--- src/rtl/gray_sched.sv ---
// Two-requester burst scheduler that advances a shared Gray-coded step counter.
// Define GRAY_SCHED_FIXED_PRIO_EN for fixed priority (requester 0 wins ties); otherwise round-robin.
module gray_sched #(
  parameter int CBITS = 8
) (
  input  logic             clk,
  input  logic             rst_n,
  input  logic [1:0]       req,
  input  logic [3:0]       len0,
  input  logic [3:0]       len1,
  output logic [1:0]       gnt,
  output logic             done,
  output logic             busy,
  output logic [CBITS-1:0] gray_cnt,
  output logic             wrap
);

  typedef enum logic [1:0] {
    IDLE = 2'd0,
    STEP = 2'd1,
    DONE = 2'd2
  } state_t;

  state_t           state, state_nx;
  logic [CBITS-1:0] cnt;
  logic [CBITS-1:0] cnt_inc;
  logic [3:0]       rem;
  logic             win;
  logic             step;
`ifndef GRAY_SCHED_FIXED_PRIO_EN
  logic             last;  // index of the requester granted most recently
`endif

  assign cnt_inc = cnt + CBITS'(1);
  assign busy    = (state != IDLE);

  // NOTE: every always_comb output gets a default first so no path leaves it unassigned (no latches).
  always_comb begin
    win = 1'b0;
    unique case (req)
      2'b10:   win = 1'b1;
`ifdef GRAY_SCHED_FIXED_PRIO_EN
      2'b11:   win = 1'b0;
`else
      2'b11:   win = ~last;
`endif
      default: win = 1'b0;
    endcase
  end

  always_comb begin
    state_nx = state;
    step     = 1'b0;
    unique case (state)
      IDLE: if (req != 2'b00) state_nx = STEP;
      STEP: begin
        if (rem != 4'd0) step     = 1'b1;
        else             state_nx = DONE;
      end
      DONE:    state_nx = IDLE;
      default: state_nx = IDLE;
    endcase
  end

  // NOTE: sequential state uses non-blocking assignments so all registers update from pre-edge values.
  always_ff @(posedge clk or negedge rst_n) begin
    if (!rst_n) begin
      state    <= IDLE;
      cnt      <= '0;
      gray_cnt <= '0;
      rem      <= 4'd0;
      gnt      <= 2'b00;
      done     <= 1'b0;
      wrap     <= 1'b0;
`ifndef GRAY_SCHED_FIXED_PRIO_EN
      last     <= 1'b1;
`endif
    end else begin
      state <= state_nx;
      done  <= 1'b0;
      wrap  <= 1'b0;
      unique case (state)
        IDLE: begin
          if (req != 2'b00) begin
            gnt <= win ? 2'b10 : 2'b01;
            rem <= win ? len1 : len0;
          end
        end
        STEP: begin
          if (step) begin
            cnt      <= cnt_inc;
            gray_cnt <= cnt_inc ^ (cnt_inc >> 1);
            rem      <= rem - 4'd1;
            wrap     <= &cnt;
          end else begin
            done <= 1'b1;
          end
        end
        DONE: begin
          gnt  <= 2'b00;
`ifndef GRAY_SCHED_FIXED_PRIO_EN
          last <= gnt[1];
`endif
        end
        default: ;
      endcase
    end
  end

endmodule

--- config.mk ---
export PLATFORM = asap7
export DESIGN_NAME = gray_sched
export DESIGN_NICKNAME = d
export VERILOG_FILES = /design/src/rtl/gray_sched.sv
export SDC_FILE = /design/constraint.sdc
export NUM_CORES = 1
export LEC_CHECK = 0
export ABC_CLOCK_PERIOD_IN_PS = 240
export BUFFER_PORTS_ARGS = -buffer_cell BUFx3_ASAP7_75t_R
export CORE_MARGIN = 2
export CORE_UTILIZATION = 56
export CORNER = BC
export DETAILED_ROUTE_END_ITERATION = 7
export GPL_TIMING_DRIVEN = 1
export PLACE_DENSITY = 0.78
export SYNTH_ARGS = -nofsm -noshare
export SYNTH_HDL_FRONTEND = slang
export SYNTH_SLANG_ARGS = --single-unit
--- constraint.sdc ---
# times in ps, capacitances in fF
create_clock -name clk -period 240 [get_ports clk]
set_input_delay 24 -clock clk [delete_from_list [all_inputs] [get_ports clk]]
set_output_delay 24 -clock clk [all_outputs]
set_load 0.5 [all_outputs]
== Word-level counts from Yosys, hierarchy flattened ==
Index checks and enable logic that the tools add are counted.

* Bits of input ports: 12
* Bits in registers: 27

* $add $sub $neg: 2
* Multiplexer cells: 17
* Equal/unequal tests: 7
* Reductions and logical operators: 11
* Bitwise logic cells: 2

{| class="wikitable"
|+ Operator list
! cell !! count
|-
| two-way mux 4 bit || 3
|-
| adder 8 x 1 -> 8 bit (second input constant) || 1
|-
| two-way mux 2 bit || 4
|-
| one-hot mux 2 bit (2 select lines) || 2
|-
| one-hot mux 4 bit (2 select lines) || 1
|-
| AND reduction 8 bit || 1
|-
| nonzero test 2 bit || 4
|-
| bitwise XOR 8 x 7 -> 8 bit || 1
|-
| == test 2 bit (second input constant) || 3
|-
| two-way mux 1 bit || 6
|-
| != test 2 bit (second input constant) || 3
|-
| AND reduction 2 bit || 3
|-
| nonzero test 4 bit || 1
|-
| subtractor 4 x 1 -> 4 bit (second input constant) || 1
|-
| AND reduction 3 bit || 1
|-
| == test 2 x 1 -> 1 bit (second input constant) || 1
|-
| zero test 2 bit || 1
|-
| one-hot mux 1 bit (2 select lines) || 1
|-
| inverter 1 bit || 1
|}

== Depth between registers and ports, before layout ==
Gate-level depths: netlist (run 1).

* Word-level depth: 5
* Gate-level depth with buffers: 6

== Worst setup path before layout (run 1) ==
Ideal clock, no wire load.

* Path type: flip-flop to flip-flop
* Start point: register cnt[0]
* End point: register gray_cnt[7]
* Library setup time: 15.3 ps
* Required time: 224.7 ps
* Arrival time: 168.7 ps
* Period minus slack after synthesis: 184.0 ps
* Buffers on the path: 1
* Setup slack: 56.0 ps
* Stages on the path, launching flop included: 7
* Cell sequence: DFFASRHQNx1 -> BUFx6f -> OR4x2 -> OR2x6 -> OR3x2 -> OR2x6 -> XNOR2x1

* Longest elaborated chain between the ends: 2

{| class="wikitable"
|+ RTL lines
! what !! line !! source
|-
| start, declared || 25 || <nowiki>logic [CBITS-1:0] cnt;</nowiki>
|-
| start signal, assigned || 91 || <nowiki>cnt <= cnt_inc;</nowiki>
|-
| adder 8 x 1 -> 8 bit || 34 || <nowiki>assign cnt_inc = cnt + CBITS'(1);</nowiki>
|-
| bitwise XOR 8 x 7 -> 8 bit || 92 || <nowiki>gray_cnt <= cnt_inc ^ (cnt_inc >> 1);</nowiki>
|-
| end signal, assigned || 92 ||
|-
| end, declared || 14 || <nowiki>output logic [CBITS-1:0] gray_cnt,</nowiki>
|}

No other way between the ends.
A chain may end at the register's enable or synchronous reset.

== Worst setup path in the final report (run 1) ==
Same ends and word-level chain as after synthesis.

==> key figures, run 1 <==
Status
  – Outcome: completed

Floorplanning
  – Die height: 10.1 µm
  – Core box area: 34.0 µm²
  – Starting density of the core: 0.608
  – Chip Width: 10.1 µm
  – I/O Pins: 25
  – Std cell rows: 21
  – DIE AREA: 102 µm²

Clocking
  – Clk sinks: 26
  – CTS buffer count: 3
  – Clock root buffer: BUFx2
  – H-tree levels: 1
  – CTS Buffer Depth: 2
  – Post CTS Setup Buffer Count: 0
  – Worst-path clk slew: 30 ps
  – TritonCTS clock tree: done
  – Worst-skew pair later-pin latency: 36 ps

Critical path
  – Setup crit end kind: register
  – Worst EP required: 263 ps
  – R2R depth: 5
  – Critical path arrival: 224 ps
  – R2r startpoint: cnt[0]$_DFFE_PN0P_
  – Critical path class: register to register
  – Critical R2R Capture: gray_cnt[7]$_DFFE_PN0P_
  – Critical Path Start Type: register
  – CP startpoint: cnt[0]$_DFFE_PN0P_
  – Worst reg-to-reg setup slack: 39 ps
  – CP max FO: 7

Synthesis
  – Post-synthesis sequential area ratio: 0.477
  – Synth Instances: 137
  – Avg Cell Area, Syn: 0.151 µm²
  – Netlist cell types: 28
  – Synth area leaders: DFFASRHQNx1, OA21x2, NAND2x1
  – Synthesized cell area: 20.7 µm²
  – Prevailing post-synth register cell: DFFASRHQNx1
  – Most frequent cell after synthesis: DFFASRHQNx1
  – Async SR Flop Fraction: 1.00
  – Synth Warn #: 1
  – Synth Register Bits: 26
  – Most common library cells after synthesis: DFFASRHQNx1, INVx1, NAND2x1, OA21x2, XNOR2x2
  – Top cell type's share of synthesized area: 0.477
  – Post-synth top area cell: DFFASRHQNx1

Layout
  – Area delta synth->final: 21.4%
  – N_diodes: 0
  – Final instance area: 25.1 µm²
  – # fillers: 176
  – Fin nets: 201
  – Layout cell share with drive strength beyond 1: 0.369

Pwr
  – Pwr Density: 39100 mW/mm²
  – Leakage: 12.8 nW
  – Worst vdd ir: 8.59 mV

Timing
  – Slew Limit Fails: 0
  – Final min period: 201 ps
  – Final setup viols: 0
  – Setup TNS: 0 ps
  – Relative slew margins: 0.796
  – Fmax: 4980 MHz
  – Unrepaired setup endpoints after global routing: false
  – Fin crit share: 0.837
  – Final Hold Vio Count: 0
  – Tightest Pin Transition: 65.1 ps
  – Post-Route Skew: 3.26 ps

Global routing
  – Vias in the first global route: 1212
  – Largest net degree at the start of global routing: 27
  – Gr ovfl total: 0
  – First-pass GRT wire length: 554 µm
  – Gr usage total: 0.0414

Drt
  – Total Wirelength: 333 µm
  – Via density: 5.77
  – Vias: 1321
  – Drt wl/cell: 1.45 µm
  – ANT nets after route: 0
  – # DRC: 0
  – DR pass1 iterations: 3
  – Initial DRC Count: 13

Placement
  – RePlAce Congestion: 0.538
  – DP HPWL: 260 µm
  – Placed instance area: 24.7 µm²
  – Port bufs: 24

Min path
  – HP Start: req[0]
  – Hold Path Depth: 3
  – Hold EP: gnt[0]$_DFFE_PN0P_
  – Worst Hold Class: input pin to register

Run
  – Max Cap Viol: 0
[metal layers]
layer / vias up / part of all wire / routed length (µm) / GRT usage
M1: 522 / - / - / -
M2: 716 / 0.35 / 117 / 0.0851
M3: 74 / 0.49 / 162 / 0.0788
M4: 9 / 0.14 / 47 / 0.0282
M5: 0 / 0.015 / 5 / 0.0112
M6: 0 / 0 / 0 / 0
M7: - / 0 / 0 / 0
[area by class of cell]
cell class / instances / area (µm²) / share of cell area
Clock buffer: 3 / 0.219 / 0.00872
Tap cell: 42 / 1.22 / 0.0488
Inverter: 18 / 0.787 / 0.0314
Multi-Input combinational cell: 85 / 9.37 / 0.374
Tie cell: 26 / 1.14 / 0.0453
Sequential cell: 26 / 9.86 / 0.393
Timing Repair Buffer: 29 / 2.49 / 0.0994
[per-stage QoR]
stage / instances / setup WS, ps / power [mW] / utilization / hold WS (ps)
4_1_cts: 228 / 39.5 / 0.986 / 0.736 / 1.09
5_1_grt: 229 / 35.0 / 1.02 / 0.738 / 3.35
6_report: 229 / 39.0 / 0.980 / 0.738 / 4.92
3_5_place_dp: 223 / 44.2 / 0.924 / 0.725 / 31.2
2_1_floorplan: 162 / 56.0 / 0.845 / - / -1.79
3_3_place_gp: 223 / 47.4 / 0.917 / 0.725 / 30.9
[cell families after synthesis]
| logic type | Yosys count | synth area share |
|---|---|---|
| simple gates | 40 | 0.188 |
| other cells | 1 | 0.00212 |
| xor+xnor | 11 | 0.0860 |
| compound gates | 34 | 0.180 |
| buf+inv | 25 | 0.0677 |
| flops | 26 | 0.477 |
[registers in the layout, summed over array words and instances (netlist names)]
| signal | flops |
|---|---|
| gray_cnt | 8 |
| gnt | 2 |
| done | 1 |
| wrap | 1 |
| cnt | 7 |
| last | 1 |
| state | 2 |
| rem | 4 |
[worst max path at each step]
stage                                         end  slack [ps]
after floorplan           gray_cnt[7]$_DFFE_PN0P_          56
after global placement    gray_cnt[7]$_DFFE_PN0P_          47
after detailed placement       rem[0]$_DFFE_PN0P_          44
after CTS                 gray_cnt[7]$_DFFE_PN0P_          40
after global routing      gray_cnt[7]$_DFFE_PN0P_          35
final                     gray_cnt[7]$_DFFE_PN0P_          39
[worst max-delay path: stages (launching register included)]
cell and delay (ps):
DFFASRHQNx1 64, OR4x2 43, OR2x6 23, OR3x2 27, OR2x6 20, XNOR2x1 8
[power by group]
part / internal, mW / total [mW] / switching (mW)
registers: 0.276 / 0.372 / 0.0960
clock network: 0.0172 / 0.0626 / 0.0454
logic: 0.321 / 0.545 / 0.224
total: 0.614 / 0.980 / 0.365
[placed cells by master, fill, tap and decap left out, types with 2 or more instances in the layout]
cell type	n
DFFASRHQNx1	26
TIEHIx1	26
BUFx3	26
INVx1	18
NAND2x1	15
OA21x2	15
XNOR2x2	6
BUFx2	6
AND3x1	5
NOR2x1	5
OAI21x1	4
XOR2x2	4
AO21x1	4
AND4x1	3
AND2x2	3
AO32x1	3
AOI21x1	3
OR3x2	2
OR2x6	2
OR3x1	2
OA211x2	2
OAI22x1	2
[repair_timing]
| item | 4_1_cts | 5_1_grt |
|---|---|---|
| gates resized for setup | 0 | 0 |
| endpoints found under the hold margin | 27 | 7 |
| endpoints found under the setup margin | 0 | 0 |
| hold buffers | 2 | 1 |
(Power assumes the default switching activity.)
==> run 2, diff against run 1 <==
ABC_AREA = 1   (was unset)
ABC_CLOCK_PERIOD_IN_PS = 170   (was 240)
CORE_UTILIZATION = 51   (was 56)
PLACE_DENSITY = 0.75   (was 0.78)
clock period = 170 ps   (was 240 ps; I/O delays follow)
==> key figures, run 2 <==
Status
  – Outcome: completed

Synthesis
  – Post-synthesis sequential area ratio: 0.440 (-0.0366)
  – Synth Warn #: 1 (unchanged)
  – Netlist cell types: 25 (-11%)
  – Adder-cell share of the synthesized area: 0 (unchanged)
  – XOR/XNOR share of the synthesized area: 0.0645 (-0.0216)
  – Most common library cells after synthesis: INVx1, DFFASRHQNx1, AO21x1, NOR2x1, NAND2x1
  – Largest family of logic cells by synthesized area: compound AO/OA/AOI/OAI gates
  – Most frequent cell after synthesis: INVx1
  – Synth Register Bits: 26 (unchanged)
  – Top cell type's share of synthesized area: 0.440 (-0.0366)
  – Synthesized cell area: 22.4 µm² (+8.3%)
  – Simple-gate area share of the yosys netlist: 0.182 (-0.00530)
  – Synth Instances: 161 (+18%)
  – Async SR Flop Fraction: 1.00 (unchanged)
  – Avg Cell Area, Syn: 0.139 µm² (-7.8%)
  – Post-synth top area cell: DFFASRHQNx1
  – Compound-gate portion of the synthesized area: 0.215 (+0.0350)
  – Synth area leaders: DFFASRHQNx1, XOR2x2, AO21x1
  – Prevailing post-synth register cell: DFFASRHQNx1

Clocking
  – Worst-skew pair later-pin latency: 37 ps (about the same)
  – Resized cells post-CTS: 0 (unchanged)
  – CTS buffer count: 3 (unchanged)
  – H-tree levels: 1 (unchanged)
  – TritonCTS clock tree: done
  – Clock root buffer: BUFx2
  – CTS Buffer Depth: 2 (unchanged)
  – Clk sinks: 26 (unchanged)
  – Worst-path clk slew: 30 ps (about the same)

Critical path
  – Setup crit end kind: register
  – Critical Path Start Type: register
  – Critical path arrival: 188 ps (-36 ps)
  – Worst Path Buf+Inv: 1 (+1)
  – Crit path cell chain: AND3x1 -> AO21x1 -> BUFx6f -> AO21x1 -> OA21x2
  – Worst EP required: 195 ps (-69 ps)
  – Slowest-stage cell, CP: DFFASRHQNx1
  – Crit path max-delay family: compound AO/OA/AOI/OAI gates
  – CP max stage delay: 47 ps (-17 ps)
  – Crit-path most repeated cell: AO21x1
  – Critical path class: register to register
  – CP max FO: 16 (+9)

Layout
  – Leading cell type in the layout, fill and taps excluded: BUFx3
  – N_diodes: 0 (unchanged)
  – Area delta synth->final: 26.8%
  – Largest Register: gray_cnt
  – Fin nets: 241 (+20%)
  – Biggest regs: gray_cnt (8), cnt (7), rem (4)
  – Fin util: 0.700 (-0.0383)
  – Max reg flops: 8 (unchanged)
  – Highest-count cells in the layout ignoring fill and taps: BUFx3, INVx1, DFFASRHQNx1, TIEHIx1
  – Layout cell share with drive strength beyond 1: 0.360 (-0.00933)

Placement
  – RePlAce Congestion: 0.504 (-6.2%)
  – DP HPWL: 310 µm (+19%)
  – Port bufs: 24 (unchanged)

Drt
  – Drt wl/cell: 1.39 µm (-4.4%)
  – DR pass1 iterations: 2 (-1)
  – Total Wirelength: 381 µm (+14%)
  – Routed wl M3: 192 µm (+19%)
  – Via density: 5.49 (-4.9%)
  – M4 WL: 26 µm (-45%)
  – M2 wire length: 144 µm (+23%)
  – # DRC: 0 (unchanged)
  – Vias: 1503 (+14%)
  – ANT nets after route: 0 (unchanged)
  – Initial DRC Count: 30 (+17)

Timing
  – Final min period: 164 ps (-37.2 ps)
  – Fin crit share: 0.963 (+0.126)
  – Post-Route Skew: 3.52 ps (+0.259 ps)
  – Final setup viols: 0 (unchanged)
  – Tightest Pin Transition: 80.2 ps (+15.0 ps)
  – Relative slew margins: 0.750 (-0.0470)
  – Final Hold Vio Count: 0 (unchanged)
  – Slew Limit Fails: 0 (unchanged)
  – Fmax: 6110 MHz (+23%)
  – Unrepaired setup endpoints after global routing: false
  – Setup TNS: 0 ps (unchanged)

Floorplanning
  – Std cell rows: 23 (+9.5%)
  – Core box area: 40.6 µm² (+19%)
  – Chip Width: 10.6 µm (+5.5%)
  – I/O Pins: 25 (unchanged)
  – Starting density of the core: 0.552 (-0.0564)
  – Die height: 10.6 µm (+5.5%)
  – DIE AREA: 113 µm² (+11%)

Global routing
  – Gr usage total: 0.0430 (+0.00166)
  – Gr busiest metal: M3
  – M2 GRT Util: 0.0897 (+0.00465)
  – Global routing usage on M4: 0.0126 (-0.0156)
  – First-pass GRT wire length: 644 µm (+16%)
  – Largest net degree at the start of global routing: 26 (-3.7%)
  – Vias in the first global route: 1454 (+20%)
  – M3 Resource Use GR: 0.0902 (+0.0114)
  – Gr ovfl total: 0 (unchanged)

Pwr
  – Worst vdd ir: 17.2 mV (+100%)
  – Leakage: 14.1 nW (+10%)
  – Pwr Density: 57400 mW/mm² (+47%)

Run
  – Max Cap Viol: 0 (unchanged)

Min path
  – Worst Hold Class: input pin to register
run 2: changes by cell type after synthesis, moves of 4 or more:
cell,previous run,this run
AO21x1,4,14
INVx1,18,28
NOR2x1,5,14
OA21x2,15,6
AND2x2,3,10
OAI21x1,4,10
XNOR2x2,6,0
AOI21x1,3,8
XOR2x2,4,9
NAND2x1,15,11
run 2: cell families (layout without fill, tap and decap cells):
logic type / count (synthesis) / count (layout)
buffers and inverters: 38 / 80
AO/OA/AOI/OAI: 44 / 44
flip-flops: 26 / 26
XOR/XNOR: 9 / 9
AND/OR/NAND/NOR: 43 / 43
other: 1 / 26
run 2: final timing paths:
| kind | from | endpoint | slack [ps] | cells after the start |
|---|---|---|---|---|
| setup / recovery | rem[0]$_DFFE_PN0P_ | cnt[2]$_DFFE_PN0P_ | 6 | 5 |
| hold / removal | len0[0] | rem[0]$_DFFE_PN0P_ | 2 | 4 |
| setup reg to reg | rem[0]$_DFFE_PN0P_ | cnt[2]$_DFFE_PN0P_ | 6 | 5 |
| hold reg to reg | gnt[0]$_DFFE_PN0P_ | gnt[0]$_DFFE_PN0P_ | 47 | 2 |
| max in group asynchronous | rst_n | rem[0]$_DFFE_PN0P_ | 115 | 5 |
| min in group asynchronous | rst_n | last$_DFFE_PN1P_ | 13 | 5 |
run 2: metrics by stage:
step	worst slack, ps	hold WS, ps	power (mW)	instance area (µm²)	instances
3_3_place_gp	13.5	23.1	1.49	27.5	263
2_1_floorplan	0.431	-8.79	1.32	23.5	186
4_1_cts	5.51	1.48	1.62	28.2	272
3_5_place_dp	10.4	23.4	1.50	27.5	263
6_report	6.27	2.37	1.63	28.4	274
5_1_grt	1.70	0.301	1.70	28.4	274
run 2: power breakdown:
| group | switching [mW] | leakage (nW) | internal, mW |
|---|---|---|---|
| logic | 0.514 | 10.7 | 0.542 |
| clock network | 0.0670 | 0.283 | 0.0507 |
| registers | 0.0701 | 3.02 | 0.387 |
run 2: repair_timing:
item,4_1_cts,5_1_grt
endpoints found under the setup margin,0,1
setup buffers,0,2
hold buffers,5,0
hold endpoints to repair,26,0
run 2: layer usage:
metal	vias up	part of all wire
M1	606	-
M3	66	0.50
M2	812	0.38
M5	0	0.047
M4	19	0.068
M7	-	0
M6	0	0
run 2: area by class of cell:
class,instances,area (µm²)
Fill cell,231,12.2
Multi-Input combinational cell,96,10.3
Sequential cell,26,9.86
Timing Repair Buffer,45,3.92
Inverter,31,1.41
Tap cell,46,1.34
Tie cell,26,1.14
Clock buffer,4,0.394
run 2: worst register-to-register path, delay by kind of cell (launching register included):
kind,cells,stage delay (ps)
and+or+nand+nor,1,22
DFF,1,47
buffers and inverters,1,23
AOI/OAI and AO/OA,3,60
==> run 3, diff against run 2 <==
ABC_AREA = unset   (was 1)
==> key figures, run 3 (synthesized netlist as in run 1, its figures left out) <==
Timing
  – Relative slew margins: 0.741 (-0.00869)
  – Tightest Pin Transition: 82.9 ps (+2.78 ps)
  – Unrepaired setup endpoints after global routing: true
  – Setup ws final: -1.97 ps (-8.24 ps)
  – Fmax: 5810 MHz (-4.8%)
  – Fin crit share: 1.01 (+0.0484)
  – Final setup viols: 1 (+1)
  – Post-Route Skew: 3.18 ps (-0.341 ps)
  – Final Hold Vio Count: 0 (unchanged)
  – Final min period: 172 ps (+8.24 ps)
  – Slew Limit Fails: 0 (unchanged)
  – Setup TNS: -1.97 ps (-1.97 ps)

Layout
  – # fillers: 201 (-13%)
  – Biggest regs: gray_cnt (8), cnt (7), rem (4)
  – Fin nets: 225 (-6.6%)
  – Largest Register: gray_cnt
  – Leading cell type in the layout, fill and taps excluded: BUFx3
  – N_diodes: 0 (unchanged)
  – Area delta synth->final: 32.0%
  – Layout cell share with drive strength beyond 1: 0.441 (+0.0811)
  – Highest-count cells in the layout ignoring fill and taps: BUFx3, DFFASRHQNx1, TIEHIx1, INVx1
  – Final instance area: 27.3 µm² (-3.9%)
  – Max reg flops: 8 (unchanged)
  – Fin util: 0.734 (+0.0336)

Global routing
  – Largest net degree at the start of global routing: 26 (unchanged)
  – Gr ovfl total: 0 (unchanged)
  – Vias in the first global route: 1392 (-4.3%)
  – First-pass GRT wire length: 630 µm (-2.2%)
  – Gr usage total: 0.0430 (-0.0000592)

Floorplanning
  – Core box area: 37.2 µm² (-8.3%)
  – Std cell rows: 22 (-4.3%)
  – DIE AREA: 107 µm² (-4.8%)
  – I/O Pins: 25 (unchanged)
  – Die height: 10.4 µm (-2.4%)
  – Starting density of the core: 0.556 (+0.00371)
  – Chip Width: 10.4 µm (-2.4%)

Drt
  – Initial DRC Count: 16 (-47%)
  – Vias: 1456 (-3.1%)
  – Drt wl/cell: 1.44 µm (+3.8%)
  – Via density: 5.71 (+4.1%)
  – DR pass1 iterations: 4 (+2)
  – Total Wirelength: 368 µm (-3.4%)
  – # DRC: 0 (unchanged)
  – ANT nets after route: 0 (unchanged)

Clocking
  – H-tree levels: 1 (unchanged)
  – CTS Buffer Depth: 2 (unchanged)
  – TritonCTS clock tree: done
  – Worst-path clk slew: 30 ps (about the same)
  – CTS buffer count: 3 (unchanged)
  – Clock root buffer: BUFx2
  – Clk sinks: 26 (unchanged)
  – Worst-skew pair later-pin latency: 36 ps (about the same)

Pwr
  – Pwr Density: 57000 mW/mm² (-0.84%)
  – Leakage: 14.6 nW (+4.0%)
  – Overall Power: 1.55 mW (-4.7%)
  – Worst vdd ir: 15.5 mV (-9.7%)

Critical path
  – Critical path class: register to register
  – Setup crit end kind: register
  – Critical R2R Capture: gray_cnt[7]$_DFFE_PN0P_
  – Critical path arrival: 195 ps (+7 ps)
  – Critical Path Start Type: register
  – R2r startpoint: cnt[0]$_DFFE_PN0P_
  – R2R depth: 5 (unchanged)
  – CP max FO: 4 (-12)
  – Worst EP required: 193 ps (about the same)
  – Worst reg-to-reg setup slack: -2 ps (-8 ps)

Placement
  – Placed instance area: 26.1 µm² (-5.1%)
  – Port bufs: 24 (unchanged)
  – RePlAce Congestion: 0.527 (+4.5%)
  – DP HPWL: 288 µm (-7.0%)

Min path
  – Worst Hold Class: input pin to asynchronous set/reset pin

Status
  – Outcome: finished, violations left
  – Failing checks: negative setup slack

Run
  – Max Cap Viol: 0 (unchanged)
[run 3: cell count changes in the layout (fill, tap and decap cells not counted), sizes merged, moves of 9 or more]
cell,delta
INV,-13
NOR2,-10
AO21,-10
OA21,+9
[run 3: how the worst max path moves through the flow]
| stage | from | endpoint | depth (start not counted) |
|---|---|---|---|
| after detailed placement | rem[2]$_DFFE_PN0P_ | cnt[5]$_DFFE_PN0P_ | 5 |
| after floorplan | cnt[1]$_DFFE_PN0P_ | gray_cnt[7]$_DFFE_PN0P_ | 6 |
| after global placement | cnt[2]$_DFFE_PN0P_ | gray_cnt[7]$_DFFE_PN0P_ | 5 |
| final | cnt[0]$_DFFE_PN0P_ | gray_cnt[7]$_DFFE_PN0P_ | 5 |
| after global routing | cnt[0]$_DFFE_PN0P_ | gray_cnt[7]$_DFFE_PN0P_ | 5 |
| after CTS | cnt[0]$_DFFE_PN0P_ | gray_cnt[7]$_DFFE_PN0P_ | 5 |
[run 3: timing repair]
item / CTS / global route
setup buffers: 0 / 4
cloned: 1 / 1
hold buffers: 7 / 0
setup endpoints to repair: 3 / 9
pin swaps: 1 / 6
hold endpoints to repair: 28 / 0
gates resized for setup: 0 / 1
[run 3: layout make-up]
type,instances,area (µm²),area share
sequential,26,9.86,0.361
inverter,18,0.787,0.0288
multi-input combinational,85,9.37,0.343
clock buffer,3,0.219,0.00801
tie,26,1.14,0.0417
tap,44,1.28,0.0470
timing repair buffer,53,4.64,0.170
[run 3: per-layer routing]
layer / routed length, µm / GRT usage
M2: 130 / 0.0855
M3: 194 / 0.0917
M4: 40 / 0.0225
M5: 3 / 0.00796
M6: 0 / 0
M7: 0 / 0
[run 3: stage by stage]
step | hold WS (ps) | setup WS [ps] | instances
detailed placement | 24.0 | 2.42 | 239
floorplan | -8.79 | -12.3 | 162
global placement | 23.7 | 4.31 | 239
global route | 0.369 | -7.08 | 255
CTS | 0.758 | -1.94 | 250
finish | 1.22 | -1.97 | 255
[run 3: power by group]
part           internal (mW)  switching, mW
clock network         0.0243         0.0634
logic                  0.585          0.407
registers              0.390         0.0856
total                  0.999          0.556
[run 3: critical path, stage by stage, from the launching register on]
cell         delay (ps)
DFFASRHQNx1          48
OR4x2                35
OR2x6                21
OR3x2                27
OR2x6                20
XNOR2x1               8
